File: src/rtl/ball_draw_pkg.sv
// Shared types, colour constants and the 32x32 ball shape ROM for multi_ball_draw.
package ball_draw_pkg;

  typedef enum logic [1:0] {
    TRANSPARENT = 2'd0,
    BODY        = 2'd1,
    BLACK       = 2'd2,
    WHITE       = 2'd3
  } ball_code_t;

  typedef enum logic [1:0] {
    VISIBLE = 2'd0,
    SINKING = 2'd1,
    GONE    = 2'd2
  } ball_state_t;

  localparam logic [7:0] TRANSPARENT_ENCODING = 8'hFF;
  localparam logic [7:0] BLACK_RGB            = 8'h00;
  localparam logic [7:0] WHITE_RGB            = 8'hFE;

  localparam int ROM_SIZE = 32;

  // Code for (y,x) lives at bits [2*(32*y+x) +: 2].
  typedef logic [2*ROM_SIZE*ROM_SIZE-1:0] shape_rom_t;

  // Disc of radius 16 filled with BODY, plus a number badge centred 8 rows
  // above the middle: WHITE disc of radius 3 inside a BLACK ring out to radius 5.
  // Distances are kept in doubled coordinates so pixel centres stay integral.
  function automatic shape_rom_t build_shape_rom();
    shape_rom_t rom;
    int         dx, dy, by, r2, b2;
    ball_code_t c;
    rom = '0;
    for (int y = 0; y < ROM_SIZE; y++) begin
      for (int x = 0; x < ROM_SIZE; x++) begin
        dx = 2 * x - 31;
        dy = 2 * y - 31;
        by = 2 * y - 15;
        r2 = dx * dx + dy * dy;
        b2 = dx * dx + by * by;
        if (r2 >= 1024)    c = TRANSPARENT;
        else if (b2 < 36)  c = WHITE;
        else if (b2 < 100) c = BLACK;
        else               c = BODY;
        rom[2*(y*ROM_SIZE+x) +: 2] = c;
      end
    end
    return rom;
  endfunction

  localparam shape_rom_t SHAPE_ROM = build_shape_rom();

  function automatic ball_code_t shape_lookup(input logic [4:0] y, input logic [4:0] x);
    logic [10:0] idx;
    idx = {y, x, 1'b0};
    return ball_code_t'(SHAPE_ROM[idx +: 2]);
  endfunction

endpackage

File: src/rtl/multi_ball_draw_channel.sv
// One ball channel: sink/respawn FSM with inset and frame counter, and the
// two-stage hit / shape-lookup pipeline producing a registered opaque flag and colour.
module ball_channel
  import ball_draw_pkg::*;
#(
  parameter int BALL_SIZE       = 32,
  parameter int SHRINK_STEP     = 2,
  parameter int FRAMES_PER_STEP = 4
) (
  input  logic        clk,
  input  logic        reset,
  input  logic        start_of_frame,
  input  logic [10:0] pixel_x,
  input  logic [10:0] pixel_y,
  input  logic [10:0] pos_x,
  input  logic [10:0] pos_y,
  input  logic        show,
  input  logic [7:0]  color,
  input  logic        sink_start,
  input  logic        respawn,
  output logic        opaque,
  output logic [7:0]  rgb,
  output logic        sunk
);

  localparam int OW = $clog2(BALL_SIZE);
  localparam int IW = OW + 2;
  localparam int FW = (FRAMES_PER_STEP > 1) ? $clog2(FRAMES_PER_STEP) : 1;

  ball_state_t   state_q, state_d;
  logic [IW-1:0] inset_q, inset_d, step_inset;
  logic [FW-1:0] frame_q, frame_d;

  // NOTE: every comb output gets a default first so no path leaves it unassigned (no latch).
  always_comb begin
    state_d    = state_q;
    inset_d    = inset_q;
    frame_d    = frame_q;
    step_inset = inset_q + IW'(SHRINK_STEP);
    if (respawn) begin
      state_d = VISIBLE;
      inset_d = '0;
      frame_d = '0;
    end else begin
      case (state_q)
        VISIBLE: if (sink_start) begin
          state_d = SINKING;
          inset_d = '0;
          frame_d = '0;
        end
        SINKING: if (start_of_frame) begin
          if (frame_q == FW'(FRAMES_PER_STEP - 1)) begin
            frame_d = '0;
            inset_d = step_inset;
            if (step_inset >= IW'(BALL_SIZE / 2)) state_d = GONE;
          end else begin
            frame_d = frame_q + 1'b1;
          end
        end
        default: ;
      endcase
    end
  end

  // NOTE: sequential state uses non-blocking assignments so all flops update together.
  always_ff @(posedge clk) begin
    if (reset) begin
      state_q <= VISIBLE;
      inset_q <= '0;
      frame_q <= '0;
    end else begin
      state_q <= state_d;
      inset_q <= inset_d;
      frame_q <= frame_d;
    end
  end

  assign sunk = (state_q == GONE);

  // Stage 1: box test in 12 bits so pos+BALL_SIZE cannot wrap past column 2047.
  logic [11:0]   px12, py12, x12, y12;
  logic [10:0]   diff_x, diff_y;
  logic          hit_d, hit_q;
  logic [OW-1:0] off_x_q, off_y_q;

  assign px12   = {1'b0, pixel_x};
  assign py12   = {1'b0, pixel_y};
  assign x12    = {1'b0, pos_x};
  assign y12    = {1'b0, pos_y};
  assign diff_x = pixel_x - pos_x;
  assign diff_y = pixel_y - pos_y;
  assign hit_d  = (px12 >= x12) && (px12 < x12 + 12'(BALL_SIZE)) &&
                  (py12 >= y12) && (py12 < y12 + 12'(BALL_SIZE));

  always_ff @(posedge clk) begin
    if (reset) begin
      hit_q   <= 1'b0;
      off_x_q <= '0;
      off_y_q <= '0;
    end else begin
      hit_q   <= hit_d;
      off_x_q <= diff_x[OW-1:0];
      off_y_q <= diff_y[OW-1:0];
    end
  end

  // Stage 2: shape lookup scaled onto the 32x32 ROM, inset window, colour select.
  logic [4:0]    rom_x, rom_y;
  ball_code_t    code;
  logic [IW-1:0] ox, oy, hi_lim;
  logic          in_window, opaque_d;
  logic [7:0]    rgb_d;

  assign rom_x     = 5'((32'(off_x_q) * ROM_SIZE) / BALL_SIZE);
  assign rom_y     = 5'((32'(off_y_q) * ROM_SIZE) / BALL_SIZE);
  assign code      = shape_lookup(rom_y, rom_x);
  assign ox        = IW'(off_x_q);
  assign oy        = IW'(off_y_q);
  assign hi_lim    = IW'(BALL_SIZE - 1) - inset_q;
  assign in_window = (ox >= inset_q) && (ox <= hi_lim) && (oy >= inset_q) && (oy <= hi_lim);
  assign opaque_d  = hit_q && show && (state_q != GONE) && (code != TRANSPARENT) && in_window;

  always_comb begin
    rgb_d = TRANSPARENT_ENCODING;
    case (code)
      BODY:    rgb_d = color;
      BLACK:   rgb_d = BLACK_RGB;
      WHITE:   rgb_d = WHITE_RGB;
      default: ;
    endcase
  end

  always_ff @(posedge clk) begin
    if (reset) begin
      opaque <= 1'b0;
      rgb    <= TRANSPARENT_ENCODING;
    end else begin
      opaque <= opaque_d;
      rgb    <= rgb_d;
    end
  end

endmodule

File: src/rtl/multi_ball_draw.sv
// Multi-ball sprite drawer: one ball_channel per ball, lowest-index priority merge.
// Optional BALL_OVERLAP_EN adds overlapPulse / overlapMask outputs.
module multi_ball_draw
  import ball_draw_pkg::*;
#(
  parameter int NUM_BALLS       = 4,
  parameter int BALL_SIZE       = 32,
  parameter int SHRINK_STEP     = 2,
  parameter int FRAMES_PER_STEP = 4
) (
  input  logic                    clk,
  input  logic                    reset,
  input  logic                    startOfFrame,
  input  logic [10:0]             pixelX,
  input  logic [10:0]             pixelY,
  input  logic [NUM_BALLS*11-1:0] ballTopLeftPosX,
  input  logic [NUM_BALLS*11-1:0] ballTopLeftPosY,
  input  logic [NUM_BALLS-1:0]    ballShow,
  input  logic [NUM_BALLS*8-1:0]  ballColor,
  input  logic [NUM_BALLS-1:0]    sinkStart,
  input  logic [NUM_BALLS-1:0]    respawn,
  output logic                    drawingRequestBall,
  output logic [7:0]              RGBoutBall,
  output logic [2:0]              drawnBallId,
  output logic [NUM_BALLS-1:0]    ballSunk
`ifdef BALL_OVERLAP_EN
  ,
  output logic                    overlapPulse,
  output logic [NUM_BALLS-1:0]    overlapMask
`endif
);

  logic [NUM_BALLS-1:0] ball_opaque;
  logic [7:0]           ball_rgb [NUM_BALLS];
  logic [2:0]           id_q;

  for (genvar i = 0; i < NUM_BALLS; i++) begin : g_ch
    ball_channel #(
      .BALL_SIZE      (BALL_SIZE),
      .SHRINK_STEP    (SHRINK_STEP),
      .FRAMES_PER_STEP(FRAMES_PER_STEP)
    ) u_ch (
      .clk           (clk),
      .reset         (reset),
      .start_of_frame(startOfFrame),
      .pixel_x       (pixelX),
      .pixel_y       (pixelY),
      .pos_x         (ballTopLeftPosX[11*i +: 11]),
      .pos_y         (ballTopLeftPosY[11*i +: 11]),
      .show          (ballShow[i]),
      .color         (ballColor[8*i +: 8]),
      .sink_start    (sinkStart[i]),
      .respawn       (respawn[i]),
      .opaque        (ball_opaque[i]),
      .rgb           (ball_rgb[i]),
      .sunk          (ballSunk[i])
    );
  end

  // Scan from the top index down so the lowest opaque index is the last writer.
  always_comb begin
    drawingRequestBall = 1'b0;
    RGBoutBall         = TRANSPARENT_ENCODING;
    drawnBallId        = id_q;
    for (int i = NUM_BALLS - 1; i >= 0; i--) begin
      if (ball_opaque[i]) begin
        drawingRequestBall = 1'b1;
        RGBoutBall         = ball_rgb[i];
        drawnBallId        = 3'(i);
      end
    end
  end

  always_ff @(posedge clk) begin
    if (reset) id_q <= '0;
    else       id_q <= drawnBallId;
  end

`ifdef BALL_OVERLAP_EN
  logic                 multi_hit;
  logic [NUM_BALLS-1:0] new_mask;

  assign multi_hit    = ($countones(ball_opaque) >= 2);
  assign new_mask     = multi_hit ? ball_opaque : '0;
  assign overlapPulse = multi_hit;

  // Frame start clears the mask but keeps an overlap seen on that same cycle.
  always_ff @(posedge clk) begin
    if (reset)             overlapMask <= '0;
    else if (startOfFrame) overlapMask <= new_mask;
    else                   overlapMask <= overlapMask | new_mask;
  end
`endif

endmodule

File: config.mk
export PLATFORM = asap7
export DESIGN_NAME = multi_ball_draw
export DESIGN_NICKNAME = d
export VERILOG_FILES = /design/src/rtl/ball_draw_pkg.sv /design/src/rtl/multi_ball_draw_channel.sv /design/src/rtl/multi_ball_draw.sv
export SDC_FILE = /design/constraint.sdc
export NUM_CORES = 1
export LEC_CHECK = 0
export CORE_ASPECT_RATIO = 0.75
export CORE_MARGIN = 1
export CORE_UTILIZATION = 55
export CORNER = WC
export CTS_BUF_LIST = BUFx16f_ASAP7_75t_R
export CTS_CLUSTER_DIAMETER = 30
export DETAILED_ROUTE_END_ITERATION = 10
export DONT_BUFFER_PORTS = 1
export PLACE_DENSITY = 0.74
export SYNTH_ARGS = -nofsm -noshare
export SYNTH_HDL_FRONTEND = slang
export SYNTH_SLANG_ARGS = --single-unit
File: constraint.sdc
# times in ps, capacitances in fF
create_clock -name clk -period 1362 [get_ports clk]
set_input_delay 136.2 -clock clk [delete_from_list [all_inputs] [get_ports clk]]
set_output_delay 136.2 -clock clk [all_outputs]
set_load 1 [all_outputs]
After elaboration in Yosys (flattened, before gate mapping)
Index checks and enable logic that the tools add are counted.

word-level totals
  bits in registers = 127
  bits of input ports = 157
  output and inout port bits = 16
  word-level logic and storage cells = 281

cells by class
  add/subtract/negate cells = 28
  order comparisons = 36
  equal/unequal tests = 44
  shifts and indexed selects = 4
  multiplexer cells = 68
  reduce and logical (&&, ||, !) cells = 68

operators with widths
  cell                                                                                 count
  2048-bit by 12-bit indexed part select with 2-bit output, first input constant       4
  11-bit by 6-bit adder with 12-bit output, second input constant                      8
  11-bit by 12-bit less-than comparator with 1-bit output                              8
  8-bit case mux with 3 select lines                                                   4
  11-bit greater-or-equal comparator                                                   8
  7-bit 2-to-1 mux                                                                     12
  5-bit by 7-bit greater-or-equal comparator with 1-bit output                         8
  5-bit by 7-bit <= comparator with 1-bit output                                       8
  2-bit 2-to-1 mux                                                                     28
  7-bit case mux with 2 select lines                                                   4
  1-bit logical AND                                                                    40
  5-bit subtractor                                                                     8
  2-bit equality test, second input constant                                           16
  8-bit 2-to-1 mux                                                                     4
  2-bit case mux with 2 select lines                                                   8
  7-bit by 2-bit adder with 7-bit output, second input constant                        4
  7-bit by 5-bit greater-or-equal comparator with 1-bit output, second input constant  4
  5-bit by 7-bit subtractor with 7-bit output, first input constant                    4
  2-bit inequality test, second input constant                                         12
  5-bit AND reduction                                                                  4
  2-bit by 1-bit equality test with 1-bit output, second input constant                8
  2-bit by 1-bit inequality test with 1-bit output, second input constant              8
  4-bit AND reduction                                                                  4
  2-bit nonzero test                                                                   8
  other kinds (6)                                                                      24

Depth between registers and ports, before layout
Gate-level depths: netlist of the first run.

  depth after elaboration = 6
  gate-level depth with buffers = 16
  gate-level depth less buffers = 15

Modules after synthesis
Synthesis of the first run repeated with hierarchy kept, for this count alone.

second synthesis, totals
  cells, all modules = 1741
  area, all modules = 196.363 µm²

by module, submodules not included
  module           times used  cells each  area each (µm²)  sequential area each (µm²)
  ball_channel     4           423         47.589           8.748
  multi_ball_draw  1           49          6.007            0.875

Worst setup path after synthesis of the first run
Ideal clock, no wire load.

  kind = input to register
  from = in pixelX[0]
  to = reg, netlist name g_ch[0].u_ch.code[0]
  library setup time = 29.9 ps
  arrival = 780.4 ps
  data required time = 1332.1 ps
  setup slack = 551.6 ps
  stages = 14
  path buffers = 1
  cells stage by stage = BUFx4f > INVx3 > AND2x2 > FAx1 > INVx1 > OR3x1 > AO32x1 > OR3x1 > AND3x1 > AOI21x1 > OR3x1 > OA211x2 > OR4x1 > NAND3x1

RTL lines
  item         RTL line               RTL
  from (decl)  multi_ball_draw.sv:14  input logic [10:0] pixelX,

==> metrics.cfg, run 1 <==
[clocking]
path_clk_slew_ps=17
root_buffer=BUFx16f
cts_tree=built
numClockSinks=123
cts-resized-gates=0
cts_buffers=17
clock_latency_ps=85
cts_hold_repair.buffers=0
clock_path_buffers=2
htree_levels=4
cts_setup_buffers=0

[timing]
fin_skew_ps=9.42
worst_pin_slew_ps=241
finalCriticalPeriod_ps=780
setup_viol=0
rsz0062_at_grt=no
fin_crit_sh_pct=57.3
max_freq_ghz=1.28
slew_headroom_pct=24.7
finalSetupTns_ps=0
maxSlewViolCount=0
hold_viol=0

[drt]
m4_length_microns=602
drtAntennaViolNets=0
wire_per_inst_microns=2.56
routed_wl_microns=4450
first_pass_iters=4
drc_errors=0
viasPerCell=9.00
wl_m2_microns=1660
first_iter_violations=674
wl_m3_microns=1920
num_vias=15636

[global_route]
grt_first_pass_wirelength_microns=6870
overflow=0
grt_max_degree=85
groute.usage.overall_pct=12.2
grt_pass1_vias=13661

[critical_path]
crit_path_start_kind=input port
cp.required_ps=1415
criticalPathCategory=input port to register
worstPathArrival_ps=833
crit_family=simple AND/OR/NAND/NOR gates
path_max_fanout=12
crit_top_cell=OR3x1
cp.buffers_inverters=2
max_stage_delay_ps=199
worstPathCellList=INVx2, FAx1, INVx1, OR3x1, AO32x1, OR3x1, AND3x1, AOI21x1, OR3x1, OA211x2, OR4x1, NAND3x1
endpoint_kind=register
cp_slowest_cell=FAx1
rrSetupSlack_ps=914

[layout]
fin_cells=1737
fill_cells=1695
post-route-util_pct=57.7
final-seq-area_sq_um=35.9
multi_input_area_sq_um=141
antennaDiodeCount=0
final_cell_area_sq_um=198
syn2layout_area_growth_pct=3.02
fin_nets=1776
drive_gt1_share_pct=35.3

[yosys]
yosysTopAreaCell=DFFHQNx1
synthTopCellsByArea=DFFHQNx1, AO21x1, MAJx2
synth_common_cells=INVx1, AO21x1, DFFHQNx1
synth_warnings=1
synthArstFlopShare_pct=0
synthesis.nets=1835
synth_seq_area_share_pct=18.7
synthDistinctLibCells=50
yosysTopAreaCellShare_pct=18.7
ys.flop_type=DFFHQNx1
yosysMostFrequentCell=INVx1
syn-mean-instance-area_sq_um=0.115
ys_ff_latch=123
synth_area_sq_um=192
syn_inst=1665

[die]
start_util_pct=56.0
dieHeight_microns=18.2
core-area_sq_um=342
die-area_sq_um=428
die_w_microns=23.6
fp-row-count=59
io_pins=173

[power_and_ir_drop]
leakage_nw=2260
powerDensity_nw_per_um2=1860
peakVddDrop_v=0.00156

[placement]
io_buffers=0
dp.cells=1705
place_area_sq_um=189
place_hpwl_microns=3560
gp_congestion=0.620

[flow_run]
drv_cap=0

[outcome]
status=finished clean

[hold_path]
hp-class=input port to register

-- where the power goes --
group	leakage [nW]	internal (W)	switching, W
Combinational	1740	0.0000659	0.0000642
Clock	160	0.0000799	0.0000476
Sequential	352	0.0000992	0.00000802
Total	2260	0.000245	0.000120
-- state kept, by name, indices dropped and copies added, names as in the netlist --
name,flops
g_ch.u_ch.hit_q,4
g_ch.u_ch.rgb,32
g_ch.u_ch.opaque,4
g_ch.u_ch.frame_q,8
id_q,3
g_ch.u_ch.inset_q,24
g_ch.u_ch.off_y_q,16
g_ch.u_ch.code,8
g_ch.u_ch.off_x_q,16
g_ch.u_ch.state_q,8
-- final timing paths --
kind,from,endpoint,cells past startpoint
max,pixelX[1],g_ch[0].u_ch.code[0]$_DFF_P_,12
min,ballColor[24],g_ch[3].u_ch.rgb[0]$_SDFF_PP1_,2
max reg2reg,g_ch[3].u_ch.state_q[0]$_SDFFE_PP0P_,g_ch[3].u_ch.inset_q[6]$_SDFFE_PP0P_,8
min reg2reg,g_ch[0].u_ch.frame_q[1]$_SDFFE_PP0P_,g_ch[0].u_ch.frame_q[1]$_SDFFE_PP0P_,1
-- placed cells by master (no fill, tap or decap), drive strengths merged, types with 6 or more instances in the layout --
cell type / instances
INV: 194
AO21: 137
DFFHQN: 123
OR3: 120
AND2: 93
OA21: 92
MAJ: 88
NAND2: 88
OA211: 86
AND3: 75
XNOR2: 61
OR2: 55
AOI21: 49
AO221: 48
NOR2: 47
OAI21: 41
AND4: 27
AO32: 22
BUF: 21
OR4: 20
AOI211: 15
XOR2: 13
FA: 13
AO22: 12
AOI22: 11
OA22: 8
OA222: 6
AND5: 6
-- per-layer routing --
layer / part of all wire [%] / track usage [%]
M7: 0 / 0
M6: 0.045 / 0
M5: 6.1 / 4.23
M4: 14 / 4.47
M3: 43 / 21.7
M2: 37 / 29.7
-- per-stage QoR --
| stage | total power (W) | worst slack, ps | hold slack, ps |
|---|---|---|---|
| 2_1_floorplan | 0.000231 | 552 | 78.0 |
| 3_3_place_gp | 0.000239 | 526 | 80.9 |
| 3_5_place_dp | 0.000240 | 513 | 83.7 |
| 4_1_cts | 0.000366 | 595 | 59.3 |
| 5_1_grt | 0.000377 | 560 | 59.4 |
| 6_report | 0.000367 | 582 | 61.9 |
-- worst reg2reg max path, stage delays in order, from the launching register on --
cell and delay (ps):
DFFHQNx1 83, INVx1 45, AO21x1 36, AND3x1 49, AND3x1 77, INVx1 42, OA21x2 45, NOR2x1 14
OA21x2 33
-- cell families after synthesis --
group / count (synthesis) / synth area share, %
flops: 123 / 18.7
xor+xnor: 74 / 6.20
simple gates: 543 / 25.8
compound gates: 558 / 34.2
buf+inv: 266 / 7.66
fa+ha+maj: 101 / 7.41
-- cell type report --
| class | count | area share [%] |
|---|---|---|
| clock buffers | 19 | 3.09 |
| clock inverters | 13 | 1.23 |
| inverters | 186 | 4.23 |
| multi-input cells | 1276 | 71.5 |
| flip-flops and latches | 123 | 18.2 |
| well taps | 118 | 1.74 |
| repair buffers | 2 | 0.0738 |
Power figures use the tool's default switching activity.
==> run 2: changes to the inputs <==
--- a/config.mk
+++ b/config.mk
@@ -13,7 +13,7 @@
 export CTS_CLUSTER_DIAMETER = 30
 export DETAILED_ROUTE_END_ITERATION = 10
 export DONT_BUFFER_PORTS = 1
-export PLACE_DENSITY = 0.74
+export PLACE_DENSITY = 0.77
 export SYNTH_ARGS = -nofsm -noshare
 export SYNTH_HDL_FRONTEND = slang
 export SYNTH_SLANG_ARGS = --single-unit
==> constraint.sdc (replaced) <==
# times in ps, capacitances in fF
create_clock -name clk -period 650 [get_ports clk]
set_input_delay 65 -clock clk [delete_from_list [all_inputs] [get_ports clk]]
set_output_delay 65 -clock clk [all_outputs]
set_load 1 [all_outputs]
==> run 2 against run 1 <==
  * Via count rose by 2.1%
  * Critical path depth grew 2
  * Non-clock buffer count rose by 79
  * Flip-flop and latch count did not move
  * Setup slack worse by 520 ps
  * First-iteration DRC count decreased by 5.5%
  * Worst hold slack got worse by 59 ps
  * Sequential share of layout area shrank 0.53 points
  * Count of clock-buffer cells in the layout decreased by 1
  * Combinational power is 120% higher
  * Clock skew is 2.3 ps lower
  * Largest cell class unchanged
==> metrics.cfg, run 2 (synthesis gave the netlist of run 1 again) <==
[drt]
first_pass_iters=4  ; unchanged
first_iter_violations=637  ; was 674
viasPerCell=8.79  ; was 9.00
routed_wl_microns=4540  ; was 4450 microns
wire_per_inst_microns=2.50  ; was 2.56 microns
drtAntennaViolNets=0  ; unchanged
num_vias=15964  ; was 15,636
drc_errors=0  ; unchanged

[timing]
fin_skew_ps=7.13  ; was 9.42 ps
slew_headroom_pct=51.5  ; was 24.7%
maxSlewViolCount=0  ; unchanged
rsz0062_at_grt=no  ; unchanged
hold_viol=0  ; unchanged
fin_ws_ps=59.7  ; was 582 ps
worst_pin_slew_ps=155  ; was 241 ps
fin_crit_sh_pct=90.8
finalCriticalPeriod_ps=590
setup_viol=0  ; unchanged
finalSetupTns_ps=0  ; unchanged
max_freq_ghz=1.69

[placement]
pre_cts_slack_ps=-18.0  ; was 513 ps
place_area_sq_um=195  ; was 189 sq um
place_hpwl_microns=3630  ; was 3560 microns
gp_congestion=0.607  ; was 0.620
io_buffers=0  ; unchanged

[critical_path]
worstPathCellList=INVx5, AND2x4, MAJx2, MAJx2, FAx1, MAJx2, OA21x2, AO221x1, MAJx2, AO221x1, MAJx2, OAI21x1, AND5x1, AND4x1  ; was INVx2, FAx1, INVx1, OR3x1, AO32x1, OR3x1, AND3x1, AOI21x1, OR3x1, OA211x2, OR4x1, NAND3x1
worstPathArrival_ps=645  ; was 833 ps
r2r_cells=8  ; unchanged
rrSetupSlack_ps=196  ; was 914 ps
endpoint_kind=register  ; unchanged
cp.required_ps=705  ; was 1415 ps
path_max_fanout=7  ; was 12
r2r_end=g_ch[3].u_ch.inset_q[6]$_SDFFE_PP0P_  ; unchanged
crit_path_start_kind=input port  ; unchanged
r2r-start=g_ch[3].u_ch.state_q[0]$_SDFFE_PP0P_  ; unchanged
max_stage_delay_ps=59  ; was 199 ps
cp_slowest_cell=AO221x1  ; was FAx1
crit_top_cell=MAJx2  ; was OR3x1
criticalPathCategory=input port to register  ; unchanged

[layout]
fill_cells=1813  ; was 1,695
syn2layout_area_growth_pct=6.12  ; was 3.02%
largestRegisters=g_ch.u_ch.rgb: 32 flops, g_ch.u_ch.inset_q: 24 flops  ; unchanged
drive_gt1_share_pct=38.6  ; was 35.3%
final_cell_area_sq_um=203  ; was 198 sq um
layout_commonest_cell=INVx1  ; unchanged
final_cell_mix=INVx1, AO21x1, DFFHQNx1  ; unchanged
antennaDiodeCount=0  ; unchanged
post-route-util_pct=59.4  ; was 57.7%
top_register=g_ch.u_ch.rgb  ; unchanged
largest_register_ffs=32  ; unchanged
fin_nets=1855  ; was 1,776

[power_and_ir_drop]
leakage_nw=2350  ; was 2260 nW
peakVddDrop_v=0.00380  ; was 0.00156 V
powerDensity_nw_per_um2=3770  ; was 1860 nW/um^2

[die]
io_pins=173  ; unchanged
die_w_microns=23.6  ; unchanged
die-area_sq_um=428  ; unchanged
fp-row-count=59  ; unchanged
core-area_sq_um=342  ; unchanged
dieHeight_microns=18.2  ; unchanged
start_util_pct=56.0  ; unchanged

[clocking]
cts-resized-gates=0  ; unchanged
cts_buffers=17  ; unchanged
htree_levels=4  ; unchanged
clock_latency_ps=83  ; was 85 ps
clock_path_buffers=2  ; unchanged
cts_setup_buffers=0  ; unchanged
numClockSinks=123  ; unchanged
path_clk_slew_ps=17  ; about the same
root_buffer=BUFx16f  ; unchanged
cts_tree=built  ; unchanged

[global_route]
groute.usage.overall_pct=12.4  ; was 12.2%
grt_pass1_vias=13959  ; was 13,661
grt_max_degree=85  ; unchanged
grt_first_pass_wirelength_microns=7030  ; was 6870 microns
overflow=0  ; unchanged

[hold_path]
hp-start=ballTopLeftPosY[43]  ; was ballColor[24]
holdPathStages=2  ; unchanged
min_to=g_ch[3].u_ch.hit_q$_SDFF_PP0_  ; was g_ch[3].u_ch.rgb[0]$_SDFF_PP1_
hp-class=input port to register  ; unchanged

[flow_run]
drv_cap=0  ; unchanged

[outcome]
status=finished clean  ; unchanged

run 2: changes by cell type in the layout (fill, tap and decap cells not counted), moves of 2 or more:
cell / previous run / this run
BUFx2: 2 / 72
BUFx6f: 0 / 5
AND2x2: 89 / 85
AND2x4: 4 / 8
BUFx3: 0 / 4
INVx5: 2 / 6
INVx6: 4 / 1
CKINVDCx8: 2 / 0
INVx1: 174 / 172
INVx2: 11 / 13
run 2: critical path, delay by kind of cell:
kind	cells	cell delay (ps)
AND/OR/NAND/NOR	3	126
adder cells (fa/ha/maj)	6	276
AO/OA/AOI/OAI	4	164
buffers and inverters	1	10
run 2: metrics by stage:
stage | power (W) | hold slack, ps | std cells
2_1_floorplan | 0.000484 | 72.0 | 1665
3_3_place_gp | 0.000512 | 75.1 | 1778
3_5_place_dp | 0.000514 | 75.2 | 1778
4_1_cts | 0.000765 | 1.86 | 1816
5_1_grt | 0.000788 | 1.23 | 1816
6_report | 0.000767 | 2.90 | 1816
run 2: metal layers:
layer  vias to the layer above  wire [microns]  global-route usage [%]
M1                        6062               -                       -
M7                           -               7                   0.174
M4                         187             636                    4.47
M2                        8427            1670                    30.3
M5                           6             257                    4.13
M6                           2               0                  0.0143
M3                        1280            1960                    22.2
run 2: worst max-delay path by stage:
| stage | end | cells past startpoint | from | slack [ps] |
|---|---|---|---|---|
| finish | g_ch[2].u_ch.hit_q$_SDFF_PP0_ | 14 | pixelY[0] | 60 |
| global route | g_ch[1].u_ch.code[0]$_DFF_P_ | 11 | pixelX[1] | 59 |
| CTS | g_ch[2].u_ch.hit_q$_SDFF_PP0_ | 14 | pixelY[0] | 68 |
| detailed placement | g_ch[2].u_ch.hit_q$_SDFF_PP0_ | 14 | pixelY[0] | -18 |
| global placement | g_ch[2].u_ch.hit_q$_SDFF_PP0_ | 14 | pixelY[0] | -8 |
| floorplan | g_ch[0].u_ch.code[0]$_DFF_P_ | 14 | pixelX[0] | -69 |
run 2: final cells by class:
| class | instances | area, sq um | share of cell area, % |
|---|---|---|---|
| well taps | 118 | 3.44 | 1.69 |
| inverters | 186 | 8.50 | 4.18 |
| repair buffers | 81 | 6.33 | 3.11 |
| multi-input cells | 1276 | 142 | 69.6 |
| clock buffers | 18 | 5.77 | 2.84 |
| flip-flops and latches | 123 | 35.9 | 17.6 |
| clock inverters | 14 | 1.98 | 0.975 |
run 2: timing repair:
item | 4_1_cts | 5_1_grt
hold endpoints to repair | 6 | 0
endpoints found under the setup margin | 0 | 0
hold buffers | 6 | 0
run 2: power by group:
group,switching [W],internal (W)
Combinational,0.000138,0.000149
Clock,0.0000949,0.000158
Sequential,0.0000168,0.000208
Total,0.000250,0.000515
==> run 3: changes to the inputs <==
--- a/config.mk
+++ b/config.mk
@@ -13,6 +13,7 @@
 export CTS_CLUSTER_DIAMETER = 30
 export DETAILED_ROUTE_END_ITERATION = 10
 export DONT_BUFFER_PORTS = 1
+export MAX_ROUTING_LAYER = M5
 export PLACE_DENSITY = 0.77
 export SYNTH_ARGS = -nofsm -noshare
 export SYNTH_HDL_FRONTEND = slang
==> run 3 against run 2 <==
  * Global-route usage grew 3.9 points
  * Largest power group unchanged
  * Die area is the same
  * Setup slack gained 6.1 ps
  * Sequential power is essentially flat
  * Flip-flop and latch count is the same
  * Clock skew grew 1.6 ps
  * Critical endpoint unchanged
  * Critical path depth is the same
  * Power shrank 0.84%
==> metrics.cfg, run 3 (synthesis gave the netlist of run 1 again) <==
[clocking]
root_buffer=BUFx16f  ; unchanged
cts_tree=built  ; unchanged
path_clk_slew_ps=17  ; about the same
htree_levels=4  ; unchanged
clock_path_buffers=2  ; unchanged
cts_setup_buffers=0  ; unchanged
clock_latency_ps=85  ; was 83 ps
cts_buffers=17  ; unchanged
numClockSinks=123  ; unchanged

[global_route]
grt_first_pass_wirelength_microns=7050  ; was 7030 microns
groute.usage.overall_pct=16.3  ; was 12.4%
overflow=0  ; unchanged
grt_max_degree=85  ; unchanged
grt_pass1_vias=13951  ; was 13,959

[layout]
final_cell_area_sq_um=203  ; about the same
final_cell_mix=INVx1, AO21x1, DFFHQNx1  ; unchanged
syn2layout_area_growth_pct=6.01  ; was 6.12%
drive_gt1_share_pct=38.7  ; was 38.6%
top_register=g_ch.u_ch.rgb  ; unchanged
layout_commonest_cell=INVx1  ; unchanged
antennaDiodeCount=0  ; unchanged
largestRegisters=g_ch.u_ch.rgb: 32 flops, g_ch.u_ch.inset_q: 24 flops  ; unchanged
fin_nets=1856  ; was 1,855
post-route-util_pct=59.4  ; about the same
largest_register_ffs=32  ; unchanged

[timing]
fin_skew_ps=8.72  ; was 7.13 ps
hold_slack_ps=3.31  ; was 2.90 ps
finalSetupTns_ps=0  ; unchanged
max_freq_ghz=1.71  ; was 1.69 GHz
maxSlewViolCount=0  ; unchanged
slew_headroom_pct=51.2  ; was 51.5%
worst_pin_slew_ps=156  ; was 155 ps
finalCriticalPeriod_ps=584  ; was 590 ps
hold_viol=0  ; unchanged
rsz0062_at_grt=no  ; unchanged
fin_crit_sh_pct=89.9  ; was 90.8%
setup_viol=0  ; unchanged

[die]
fp-row-count=59  ; unchanged
dieHeight_microns=18.2  ; unchanged
core-area_sq_um=342  ; unchanged
die-area_sq_um=428  ; unchanged
start_util_pct=56.0  ; unchanged
die_w_microns=23.6  ; unchanged
io_pins=173  ; unchanged

[drt]
num_vias=15793  ; was 15,964
first_iter_violations=603  ; was 637
drtAntennaViolNets=0  ; unchanged
viasPerCell=8.69  ; was 8.79
routed_wl_microns=4560  ; was 4540 microns
drc_errors=0  ; unchanged
first_pass_iters=4  ; unchanged
wire_per_inst_microns=2.51  ; was 2.50 microns

[placement]
gp_congestion=0.672  ; was 0.607
io_buffers=0  ; unchanged
place_hpwl_microns=3660  ; was 3630 microns
place_area_sq_um=195  ; unchanged

[critical_path]
worstPathCellList=INVx5, AND2x4, MAJx2, MAJx2, FAx1, MAJx2, OA21x2, AO221x1, MAJx2, AO221x1, MAJx2, OAI21x1, AND5x1, AND4x1  ; unchanged
crit_path_start_kind=input port  ; unchanged
criticalPathCategory=input port to register  ; unchanged
startpoint=pixelY[0]  ; unchanged
r2r_end=g_ch[3].u_ch.inset_q[6]$_SDFFE_PP0P_  ; unchanged
rrSetupSlack_ps=190  ; was 196 ps
cp.buffers_inverters=1  ; unchanged
r2r_cells=8  ; unchanged
cp.required_ps=704  ; was 705 ps
cp_slowest_cell=AO221x1  ; unchanged
crit_top_cell=MAJx2  ; unchanged
crit_family=adder cells  ; unchanged
crit_end=g_ch[2].u_ch.hit_q$_SDFF_PP0_  ; unchanged
path_depth=14  ; unchanged
endpoint_kind=register  ; unchanged
max_stage_delay_ps=58  ; was 59 ps
path_max_fanout=7  ; unchanged
worstPathArrival_ps=639  ; was 645 ps
r2r-start=g_ch[3].u_ch.state_q[0]$_SDFFE_PP0P_  ; unchanged

[power_and_ir_drop]
p_comb_share_pct=38.1  ; was 37.7%
powerDensity_nw_per_um2=3740  ; was 3770 nW/um^2
power_frac_seq_pct=29.6  ; was 29.4%
pwr-share-clk_pct=32.4  ; was 32.9%
peakVddDrop_v=0.00369  ; was 0.00380 V
p_sw_share_pct=33.0  ; was 32.5%
power_w=0.000761  ; was 0.000767 W
p_sw_w=0.000251  ; was 0.000250 W
p_int_w=0.000508  ; was 0.000515 W
leakage_nw=2350  ; about the same

[flow_run]
drv_cap=0  ; unchanged

[outcome]
status=finished clean  ; unchanged

[hold_path]
hp-class=input port to register  ; unchanged

[run 3: changes by cell type in the layout (fill, tap and decap cells not counted)]
| cell | delta |
|---|---|
| INVx2 | +1 |
| INVx5 | -3 |
| INVx6 | +3 |
| BUFx16f | -1 |
| BUFx2 | +2 |
| BUFx6f | -1 |
[run 3: cell type report]
| type | count | area [sq um] |
|---|---|---|
| fillers | 1777 | 139 |
| clock inverters | 15 | 2.08 |
| flip-flops and latches | 123 | 35.9 |
| inverters | 186 | 8.50 |
| multi-input cells | 1276 | 142 |
| well taps | 118 | 3.44 |
| repair buffers | 82 | 6.33 |
| clock buffers | 17 | 5.45 |
[run 3: power by group through the flow]
stage	combinational, W	clock [W]	sequential [W]
2_1_floorplan	0.000264	0	0.000221
3_3_place_gp	0.000283	0	0.000229
3_5_place_dp	0.000285	0	0.000229
4_1_cts	0.000286	0.000248	0.000225
5_1_grt	0.000301	0.000254	0.000226
6_report	0.000289	0.000246	0.000225
[run 3: metal layers]
layer  vias up  routed length, microns  GRT usage (%)
M4         180                     579           4.32
M7           -                       0              -
M1        6064                       -              -
M2        8389                    1700           30.0
M3        1160                    2030           23.1
M5           0                     253           3.88
M6           0                       0              -
[run 3: how the worst min path moves through the flow]
stage,from,endpoint,cells past startpoint
2_1_floorplan,ballColor[8],g_ch[1].u_ch.rgb[0]$_SDFF_PP1_,2
6_report,ballTopLeftPosY[43],g_ch[3].u_ch.hit_q$_SDFF_PP0_,2
3_3_place_gp,ballColor[24],g_ch[3].u_ch.rgb[0]$_SDFF_PP1_,2
4_1_cts,ballTopLeftPosY[43],g_ch[3].u_ch.hit_q$_SDFF_PP0_,2
5_1_grt,ballTopLeftPosY[43],g_ch[3].u_ch.hit_q$_SDFF_PP0_,2
3_5_place_dp,ballColor[24],g_ch[3].u_ch.rgb[0]$_SDFF_PP1_,2
[run 3: through the flow]
stage | worst slack [ps] | std cells
global placement | -8.96 | 1779
detailed placement | -15.9 | 1779
finish | 65.8 | 1817
CTS | 70.8 | 1817
floorplan | -69.0 | 1665
global route | 44.1 | 1817
[run 3: what timing repair did]
item / in CTS / in global routing
setup endpoints to repair: 0 / 0
endpoints found under the hold margin: 6 / 0
hold buffers: 6 / 0
gates resized for setup: 0 / 0
